`src/rtl/alu_24.sv`:
```
// 24-bit ALU built from one-bit slices in a ripple-carry chain, followed by a
// single output register stage (1-cycle latency, one operation per cycle).

module alu_24_slice (
    input  logic       i_a,
    input  logic       i_b,
    input  logic       i_bNegate,
    input  logic       i_carry,
    input  logic [1:0] i_op,
    output logic       o_result,
    output logic       o_carry
);

    logic w_bx;
    logic w_sum;

    assign w_bx    = i_b ^ i_bNegate;
    assign w_sum   = i_a ^ w_bx ^ i_carry;
    assign o_carry = (i_a & w_bx) | (i_a & i_carry) | (w_bx & i_carry);

    always_comb begin
        o_result = 1'b0;
        case (i_op)
            2'b00:   o_result = i_a & w_bx;
            2'b01:   o_result = i_a | w_bx;
            2'b10:   o_result = w_sum;
            default: o_result = i_a ^ w_bx;
        endcase
    end

endmodule

module alu_24 #(
    parameter int WIDTH = 24
) (
    input  logic             clk,
    input  logic             reset,
    input  logic [WIDTH-1:0] A,
    input  logic [WIDTH-1:0] B,
    input  logic [1:0]       ALUOp,
    input  logic             BNegate,
    output logic             Overflow,
    output logic             Zero,
    output logic             CarryOut,
    output logic [WIDTH-1:0] Result
);

    logic [WIDTH:0]   w_carry;
    logic [WIDTH-1:0] w_result;
    logic             w_isArith;

    // BNegate doubles as the adder carry-in so ~B + 1 forms the two's complement.
    assign w_carry[0] = BNegate;
    assign w_isArith  = (ALUOp == 2'b10);

    for (genvar i = 0; i < WIDTH; i++) begin : g_slice
        alu_24_slice u_slice (
            .i_a       (A[i]),
            .i_b       (B[i]),
            .i_bNegate (BNegate),
            .i_carry   (w_carry[i]),
            .i_op      (ALUOp),
            .o_result  (w_result[i]),
            .o_carry   (w_carry[i+1])
        );
    end

    logic [WIDTH-1:0] r_result;
    logic             r_zero;
    logic             r_carryOut;
    logic             r_overflow;

    always_ff @(posedge clk) begin
        if (reset) begin
            r_result   <= '0;
            r_zero     <= 1'b1;
            r_carryOut <= 1'b0;
            r_overflow <= 1'b0;
        end else begin
            r_result   <= w_result;
            r_zero     <= ~|w_result;
            r_carryOut <= w_isArith & w_carry[WIDTH];
            r_overflow <= w_isArith & (w_carry[WIDTH] ^ w_carry[WIDTH-1]);
        end
    end

    assign Result   = r_result;
    assign Zero     = r_zero;
    assign CarryOut = r_carryOut;
    assign Overflow = r_overflow;

endmodule

```
`config.mk`:
```
export PLATFORM = asap7
export DESIGN_NAME = alu_24
export DESIGN_NICKNAME = d
export VERILOG_FILES = /design/src/rtl/alu_24.sv
export SDC_FILE = /design/constraint.sdc
export NUM_CORES = 1
export LEC_CHECK = 0
export BUFFER_PORTS_ARGS = -buffer_cell BUFx2_ASAP7_75t_R
export CAP_MARGIN = 10
export CORE_ASPECT_RATIO = 0.8
export CORE_MARGIN = 1
export CORE_UTILIZATION = 56
export CORNER = TC
export DETAILED_ROUTE_END_ITERATION = 8
export GPL_TIMING_DRIVEN = 0
export MAX_ROUTING_LAYER = M5
export PLACE_DENSITY = 0.94
export SKIP_CTS_REPAIR_TIMING = 1
export SKIP_LAST_GASP = 1
export SYNTH_ARGS = -nofsm -noshare
export SYNTH_HDL_FRONTEND = slang
export SYNTH_HIERARCHICAL = 1
export SYNTH_MINIMUM_KEEP_SIZE = 0
export SYNTH_SLANG_ARGS = --single-unit
```
`constraint.sdc`:
```
# times in ps, capacitances in fF
create_clock -name clk -period 1880 [get_ports clk]
set_clock_uncertainty 20 [all_clocks]
set_input_delay 564 -clock clk [delete_from_list [all_inputs] [get_ports clk]]
set_output_delay 564 -clock clk [all_outputs]
set_load 1 [all_outputs]
```
### After elaboration in Yosys (flattened, before gate mapping)

Index checks and enable logic that the tools add are counted.

* bitwise gates (word level): 219
* muxes and demuxes: 24
* reductions and logical operators: 3
* equal/unequal tests: 2

Operators with widths (number)
* 1-bit bitwise AND: 74
* 1-bit bitwise XOR: 73
* 1-bit bitwise OR: 72
* 1-bit case mux with 3 select lines: 24
* 24-bit OR reduction: 1
* 2-bit by 1-bit equality test with 1-bit output (second input constant): 1
* 2-bit equality test (second input constant): 1
* 2-bit zero test: 1
* 1-bit zero test: 1

* output and inout bits: 27
* logic and storage cells: 252
* flip-flop bits (word level): 27
* input port bits: 53

### Depth between registers and ports, before layout

Gate-level depths: netlist of run 1.

* depth in word-level cells: 75
* gate-level depth with buffers: 30
* depth with buffers taken out: 30

### Hierarchy

Netlist of run 1, hierarchy kept.

By module, submodules not included
* alu_24_slice: instances 24, cells each 12, sequential area each 0.000 um^2, area each 1.298 um^2
* alu_24: instances 1, cells each 95, sequential area each 7.873 um^2, area each 12.874 um^2

### Least setup slack after synthesis of run 1

OpenSTA, ideal clock, no wires.

* path type: input to register
* start: input port BNegate
* end: register r_zero, in the netlist Zero
* data required time: 1840.3 ps
* data arrival time: 1588.2 ps
* setup slack: 252.1 ps
* stages: 29
* library setup time: 19.7 ps
* path buffers: 0
* path through: XOR2x2 -> MAJx3 -> MAJx3 -> MAJx3 -> MAJx3 -> MAJx3 -> MAJx3 -> MAJx3 -> MAJx3 -> MAJx3 -> MAJx3 -> MAJx3 -> MAJx3 -> MAJx3 -> MAJx3 -> MAJx3 -> MAJx3 -> MAJx3 -> MAJx3 -> MAJx3 -> MAJx3 -> MAJx3 -> MAJx3 -> MAJx3 -> AND2x2 -> AO21x2 -> OR4x1 -> NOR2x1 -> AO31x2

* cells in the longest elaborated chain, start to end: 74
* elaborated cells between the ends (all ways): 238
* those cells by class: mux: 24; bitwise: 212; reduce/logical: 2

RTL lines
* start: declaration: line 41 `input logic BNegate,`
* 1-bit bitwise XOR: line 17 `assign w_bx = i_b ^ i_bNegate;`
* 1-bit bitwise AND: line 19 `assign o_carry = (i_a & w_bx) | (i_a & i_carry) | (w_bx & i_carry);`
* 1-bit bitwise OR: line 19
* 1-bit bitwise OR *: line 19
* net w_carry[1]: line 48 `logic [WIDTH:0] w_carry;`
* 1-bit bitwise AND: line 19
* 1-bit bitwise OR: line 19
* 1-bit bitwise OR *: line 19
* net w_carry[2]: line 48
* [... 3 more ...]
* net w_carry[3]: line 48
* [... 3 more ...]
* net w_carry[4]: line 48
* [... 3 more ...]
* net w_carry[5]: line 48
* [... 3 more ...]
* net w_carry[6]: line 48
* [... 3 more ...]
* net w_carry[7]: line 48
* [... 3 more ...]
* net w_carry[8]: line 48
* [... 3 more ...]
* net w_carry[9]: line 48
* [... 3 more ...]
* net w_carry[10]: line 48
* [... 3 more ...]
* net w_carry[11]: line 48
* [... 3 more ...]
* net w_carry[12]: line 48
* [... 3 more ...]
* net w_carry[13]: line 48
* [... 3 more ...]
* net w_carry[14]: line 48
* [... 3 more ...]
* net w_carry[15]: line 48
* [... 3 more ...]
* net w_carry[16]: line 48
* [... 3 more ...]
* net w_carry[17]: line 48
* [... 3 more ...]
* net w_carry[18]: line 48
* [... 3 more ...]
* net w_carry[19]: line 48
* [... 3 more ...]
* net w_carry[20]: line 48
* [... 3 more ...]
* net w_carry[21]: line 48
* [... 3 more ...]
* net w_carry[22]: line 48
* [... 1 more ...]
* 1-bit bitwise OR: line 19
* 1-bit bitwise OR *: line 19
* net w_carry[23]: line 48
* 1-bit bitwise XOR *: line 18 `assign w_sum = i_a ^ w_bx ^ i_carry;`
* 1-bit case mux with 3 select lines *: line 23 `case (i_op)`
* net w_result[23]: line 49 `logic [WIDTH-1:0] w_result;`
* 24-bit OR reduction *: line 81 `r_zero <= ~|w_result;`
* 1-bit zero test *: line 81
* end signal: assignment: line 81
* end: declaration: line 69 `logic r_zero;`

The timed path passes the listed nets; every way through them passes the cells marked *.
A chain may end at the register's enable or synchronous reset.

### Worst setup path in the final report of run 1

Same ends and word-level chain as after synthesis.

==> flow_metrics.tcl, run 1 <==
set metrics [dict create \
    max_stage_delay_ps 72 \
    cts_buffers 3 \
    fp-row-count 29 \
    cpLargestDelayFamily "adder cells" \
    core_area_um2 77.38 \
    cp_max_fo 27 \
    gp_congestion 0.5306 \
    layout_min_cycle_time_ps 1697 \
    final.setup.tns_ps 0 \
    p_leak_nw 39.67 \
    hold_path.class "in2reg" \
    hpwl_um 671.3 \
    max_freq_mhz 589.1 \
    crit_buf_inv 1 \
    cp-start-kind "input pin" \
    grt_overflow_total 0 \
    start_util 0.5689 \
    period_share 0.9029 \
    totalWireLength_um 781 \
    yosysWarningCount 56 \
    die_area_um2 118.3 \
    hold_slack_ps 501.5 \
    root_buffer "BUFx2" \
    wl_per_cell_um 1.490 \
    clk_path_buf_depth 2 \
    synth.net_count 436 \
    worstPathArrival_ps 1719 \
    max_cap_violations 0 \
    setup_viol_count_final 0 \
    area_growth_syn_to_layout_pct 17.89 \
    first_iter_violations 44 \
    powerDensity_mw_per_mm2 1287 \
    post_dp_cell_area_um2 51.47 \
    synth_area_per_cell_um2 0.1149 \
    cts_tree "built" \
    hold_viol_final 0 \
    synth_seq_cells 27 \
    final_common_cell "BUFx2" \
    clkTransAtPathRegs_ps 46 \
    synth-seq-area-share 0.1789 \
    drive_above_1_share 0.4464 \
    vias 3262 \
    cts_sinks 27 \
    slew_viol_final 0 \
    ir_worst_vdd_mv 0.4457 \
    grt_usage 0.1074 \
    netlist-cell-type-count 17 \
    cp.required_ps 1901 \
    pre_cts_ws_ps 121.8 \
    die_h_um 9.930 \
    final_area_um2 51.89 \
    ant_nets 0 \
    cpMostUsedCell "MAJx3" \
    synthCells 383 \
    slowest_stage "BUFx2" \
    final_nets 520 \
    setup_ws_ps 182.5 \
    critPathCaptureType "register" \
    slew-limit-headroom 0.5307 \
    layout_common_cells "BUFx2, INVx1, AND2x2, AO21x1, DFFHQNx1" \
    route.detailed.drc 0 \
    path_class "in2reg" \
    grt_pass1_wl_um 1321 \
    grt_pass1_vias 3328 \
    portBuffers 79 \
    io_pins 80 \
    fin_util 0.6706 \
    fp.dieW_um 11.91 \
    htreeDepth 1 \
    antennaDiodeCount 0 \
    status "complete, no violations" \
    rsz0062_at_grt "no" \
    dr.pass1.iters 4 \
    vias_per_cell 6.225 \
    syn-cell-area_um2 44.02 \
    grt_max_degree 28 \
    tightest_slew_ps 150.2 \
    fillers 403 \
]
==> per-layer routing <==
| layer | share of wire | wire length, µm | track usage | vias to the layer above |
|---|---|---|---|---|
| M3 | 0.50 | 394 | 0.1789 | 168 |
| M1 | - | - | - | 1383 |
| M6 | 0 | 0 | - | 0 |
| M7 | 0 | 0 | - | - |
| M5 | 0.040 | 31 | 0.01990 | 0 |
| M4 | 0.093 | 73 | 0.02465 | 42 |
| M2 | 0.36 | 282 | 0.1744 | 1669 |
==> state kept, by name, indices dropped and copies added, names as in the netlist <==
name and count:
CarryOut 1, Overflow 1, Result 24, Zero 1
==> power by group <==
part | internal, mW | switching (mW)
Clock | 0.00389 | 0.00501
Combinational | 0.0205 | 0.0174
Sequential | 0.0195 | 0.000538
Total | 0.0438 | 0.0229
==> kinds of logic after synthesis <==
logic type      Yosys count  share of synthesized area
compound gates           97                     0.2199
simple gates            107                     0.2551
xor+xnor                 49                     0.1865
fa+ha+maj                24                    0.07950
flops                    27                     0.1789
buf+inv                  79                    0.08016
==> synthesized netlist by cell type <==
cell type   n  area (µm²)
INVx1      76       3.324
AND2x2     48       4.199
AO21x1     48       4.199
DFFHQNx1   27       7.873
XOR2x2     25       4.010
AND3x1     24       2.100
AO21x2     24       2.449
MAJx3      24       3.499
NOR3x1     24       3.849
OAI21x1    24       2.799
XOR2x1     24       4.199
OR4x1       6      0.6124
NOR2x1      3      0.2624
AND4x1      2      0.2041
BUFx2       2      0.1458
AO31x2      1      0.2333
INVx2       1     0.05832
==> metrics by stage <==
| stage | power, mW | std cells |
|---|---|---|
| finish | 0.06676 | 524 |
| detailed placement | 0.05880 | 520 |
| CTS | 0.06701 | 524 |
| floorplan | 0.05046 | 383 |
| global placement | 0.05800 | 520 |
| global route | 0.06898 | 524 |
==> worst paths after layout <==
kind	slack (ps)	endpoint	depth (start not counted)	start
worst max-delay path	183	Zero	30	BNegate
worst min-delay path	501	Zero	2	reset
==> area by class of cell <==
type | count | area [µm²] | area share
sequential | 27 | 7.873 | 0.1517
clock buffer | 4 | 0.4228 | 0.008148
tap | 58 | 1.691 | 0.03259
buffer | 2 | 0.1458 | 0.002810
inverter | 77 | 3.383 | 0.06519
multi-input combinational | 277 | 32.62 | 0.6285
timing repair buffer | 79 | 5.759 | 0.1110
Power figures use the tool's default switching activity.
==> run 2: changes to the inputs <==
--- a/config.mk
+++ b/config.mk
@@ -9,12 +9,12 @@
 export CAP_MARGIN = 10
 export CORE_ASPECT_RATIO = 0.8
 export CORE_MARGIN = 1
-export CORE_UTILIZATION = 56
+export CORE_UTILIZATION = 50
 export CORNER = TC
 export DETAILED_ROUTE_END_ITERATION = 8
 export GPL_TIMING_DRIVEN = 0
 export MAX_ROUTING_LAYER = M5
-export PLACE_DENSITY = 0.94
+export PLACE_DENSITY = 0.9
 export SKIP_CTS_REPAIR_TIMING = 1
 export SKIP_LAST_GASP = 1
 export SYNTH_ARGS = -nofsm -noshare
==> constraint.sdc (replaced) <==
# times in ps, capacitances in fF
create_clock -name clk -period 1400 [get_ports clk]
set_clock_uncertainty 20 [all_clocks]
set_input_delay 420 -clock clk [delete_from_list [all_inputs] [get_ports clk]]
set_output_delay 420 -clock clk [all_outputs]
set_load 1 [all_outputs]
==> flow_metrics.tcl, run 2 (synthesized netlist as in run 1, its figures left out) <==
set metrics [dict create \
    period_share 0.9912 \
    grt_pass1_wl_um 1383 \
    slew-limit-headroom 0.6508 \
    cts_sinks 27 \
    p_leak_nw 43.39 \
    die_h_um 10.39 \
    die_area_um2 129.8 \
    dr.pass1.iters 2 \
    max_cap_violations 0 \
    io_pins 80 \
    clk_path_buf_depth 2 \
    wl_per_cell_um 1.578 \
    gp_congestion 0.5329 \
    vias_per_cell 6.276 \
    grt_usage 0.1016 \
    largest_reg_flops 24 \
    final.setup.tns_ps 0 \
    hold_path_end "Zero" \
    cpLargestDelayFamily "adder cells" \
    setup_viol_count_final 0 \
    critPathCaptureType "register" \
    vias 3496 \
    hold_viol_final 0 \
    crit_buf_inv 2 \
    totalWireLength_um 879 \
    cp.required_ps 1418 \
    fp.dieW_um 12.49 \
    ant_nets 0 \
    htreeDepth 1 \
    slew_viol_final 0 \
    cts_buffers 3 \
    grt_max_degree 28 \
    layout_min_cycle_time_ps 1388 \
    core_area_um2 84.42 \
    portBuffers 79 \
    hold_start "reset" \
    powerDensity_mw_per_mm2 1732 \
    setup_ws_ps 12.33 \
    slowest_stage "MAJx3" \
    cpMostUsedCell "MAJx3" \
    worstPathArrival_ps 1406 \
    route.detailed.drc 0 \
    rsz0062_at_grt "no" \
    antennaDiodeCount 0 \
    max_stage_delay_ps 37 \
    grt_pass1_vias 3378 \
    cp-start-kind "input pin" \
    final_common_cell "BUFx2" \
    ir_worst_vdd_mv 0.7600 \
    drive_above_1_share 0.4809 \
    tightest_slew_ps 111.7 \
    final_nets 551 \
    first_iter_violations 33 \
    hpwl_um 689 \
    max_freq_mhz 720.6 \
    clkTransAtPathRegs_ps 48 \
    area_growth_syn_to_layout_pct 24.91 \
    cts_tree "built" \
    fp-row-count 30 \
    start_util 0.5214 \
    path_class "in2reg" \
    status "complete, no violations" \
    cp_max_fo 5 \
    grt_overflow_total 0 \
    layout_common_cells "BUFx2, INVx1, AO21x1" \
    hold_depth 2 \
    root_buffer "BUFx2" \
    pre_cts_ws_ps -130.4 \
    hold_path.class "in2reg" \
]
## run 2: where the power goes
group	switching, mW	internal [mW]
Clock	0.00690	0.00523
Combinational	0.0245	0.0317
Sequential	0.000731	0.0261
Total	0.0321	0.0631
## run 2: how the worst max path moves through the flow
stage	cells after the start	end	from
detailed placement	30	Zero	BNegate
global placement	30	Zero	BNegate
global route	29	Overflow	B[0]
finish	29	Overflow	B[0]
CTS	30	Zero	BNegate
floorplan	29	Zero	B[0]
## run 2: area by class of cell
| type | instances | area [µm²] |
|---|---|---|
| multi-input combinational | 277 | 32.67 |
| fill | 455 | 29.44 |
| timing repair buffer | 110 | 8.733 |
| sequential | 27 | 7.873 |
| inverter | 77 | 3.383 |
| tap | 60 | 1.750 |
| clock buffer | 4 | 0.4228 |
| buffer | 2 | 0.1458 |
## run 2: stage by stage
step | hold slack, ps | util | instances | power, mW | instance area (µm²)
after floorplan | 400.2 | - | 383 | 0.06708 | 44.02
after global placement | 422.3 | 0.6104 | 522 | 0.07755 | 51.53
after detailed placement | 422.4 | 0.6104 | 522 | 0.07857 | 51.53
after CTS | 355.4 | 0.6154 | 526 | 0.09000 | 51.95
after global routing | 354.5 | 0.6513 | 557 | 0.09849 | 54.98
final | 356.3 | 0.6513 | 557 | 0.09522 | 54.98
## run 2: layer usage
metal / GRT usage / vias to the layer above / routed length, µm
M7: - / - / 0
M6: - / 0 / 0
M5: 0.01748 / 0 / 31
M4: 0.01942 / 41 / 86
M3: 0.1687 / 188 / 448
M2: 0.1713 / 1822 / 313
M1: - / 1445 / -
==> run 3: changes to the inputs <==
--- a/config.mk
+++ b/config.mk
@@ -5,7 +5,7 @@
 export SDC_FILE = /design/constraint.sdc
 export NUM_CORES = 1
 export LEC_CHECK = 0
-export BUFFER_PORTS_ARGS = -buffer_cell BUFx2_ASAP7_75t_R
+export BUFFER_PORTS_ARGS = -buffer_cell BUFx4_ASAP7_75t_R
 export CAP_MARGIN = 10
 export CORE_ASPECT_RATIO = 0.8
 export CORE_MARGIN = 1
==> flow_metrics.tcl, run 3 (synthesized netlist as in run 1, its figures left out) <==
set metrics [dict create \
    status "complete, but fails checks" \
    violations "setup timing" \
    max_stage_delay_ps 40 \
    root_buffer "BUFx2" \
    htreeDepth 1 \
    post_dp_cell_area_um2 53.83 \
    io_pins 80 \
    final.setup.tns_ps -8.345 \
    cts_sinks 27 \
    max_cap_violations 0 \
    dr.pass1.iters 2 \
    cp.required_ps 1421 \
    final_common_cell "BUFx4" \
    gr-usage-m2 0.1773 \
    slew_viol_final 0 \
    ir_worst_vdd_mv 0.7602 \
    gp_congestion 0.5445 \
    grt.m3_usage 0.1682 \
    slew-limit-headroom 0.7926 \
    setup_viol_count_final 1 \
    p_total_uw 93.34 \
    totalWireLength_um 842 \
    start_util 0.5214 \
    grt_pass1_vias 3311 \
    cts_tree "built" \
    cts_buffers 3 \
    hold_viol_final 0 \
    cpMostUsedCell "MAJx3" \
    hold_path.class "in2reg" \
    max_freq_mhz 710.1 \
    portBuffers 79 \
    hold_slack_ps 362.8 \
    die_h_um 10.39 \
    vias 3361 \
    grt_overflow_total 0 \
    vias_per_cell 6.342 \
    path_class "in2reg" \
    p_leak_nw 44.79 \
    drive_above_1_share 0.4511 \
    route.detailed.drc 0 \
    final_area_um2 54.76 \
    critPathCapture "Zero" \
    wl_per_cell_um 1.589 \
    core_area_um2 84.42 \
    critPathCaptureType "register" \
    grt_busiest_layer "M2" \
    rsz0062_at_grt "yes" \
    grt_max_degree 28 \
    tightest_slew_ps 66.38 \
    first_iter_violations 32 \
    grt_pass1_wl_um 1409 \
    powerDensity_mw_per_mm2 1704 \
    layout_common_cells "BUFx4, INVx1, AND2x2, AO21x1, DFFHQNx1" \
    fp-row-count 30 \
    die_area_um2 129.8 \
    slowest_stage "XOR2x2" \
    area_growth_syn_to_layout_pct 24.41 \
    worstSetupStartpoint "BNegate" \
    period_share 1.006 \
    final_nets 524 \
    cp_max_fo 27 \
    ant_nets 0 \
    m4_usage 0.02224 \
    clkTransAtPathRegs_ps 47 \
    largest_reg_flops 24 \
    grt_usage 0.1046 \
    layout_min_cycle_time_ps 1408 \
    hpwl_um 707 \
    worstPathArrival_ps 1429 \
    clk_path_buf_depth 2 \
    cp-start-kind "input pin" \
    fp.dieW_um 12.49 \
    setup_ws_ps -8.345 \
    antennaDiodeCount 0 \
]
[run 3: worst min path at each step]
stage / to / slack (ps) / startpoint / depth (start not counted)
after floorplan: Zero / 400 / reset / 1
after CTS: Zero / 362 / reset / 2
after global routing: Zero / 359 / reset / 2
after global placement: Zero / 428 / reset / 2
final: Zero / 363 / reset / 2
after detailed placement: Zero / 428 / reset / 2
[run 3: power by group]
part	switching [mW]	total, mW	internal [mW]
combinational	0.0233	0.0544	0.0310
sequential	0.000724	0.0268	0.0261
clock	0.00692	0.0121	0.00523
total	0.0310	0.0933	0.0623
[run 3: layout make-up]
type,count,area (µm²)
fill,440,29.66
inverter,77,3.383
multi-input combinational,277,32.62
timing repair buffer,83,8.573
clock buffer,4,0.4228
tap,60,1.750
sequential,27,7.873
buffer,2,0.1458
[run 3: routing by layer]
metal | routed length (µm) | share of wire
M2 | 305 | 0.36
M3 | 421 | 0.50
M4 | 78 | 0.093
M5 | 36 | 0.043
M6 | 0 | 0
M7 | 0 | 0
[run 3: critical path: cells and delay by family]
| kind | cells | cell delay [ps] |
|---|---|---|
| adders and majority gates | 23 | 814 |
| xor gates and xnor gates | 1 | 40 |
| buffers and inverters | 1 | 20 |
| AOI/OAI and AO/OA | 2 | 47 |
| and+or+nand+nor | 3 | 77 |
[run 3: stage by stage]
stage	worst slack (ps)	std cells	utilization
floorplan	2.264	383	-
global placement	-97.97	522	0.6377
detailed placement	-103.0	522	0.6377
CTS	-43.39	526	0.6427
global route	-22.85	530	0.6487
finish	-8.345	530	0.6487
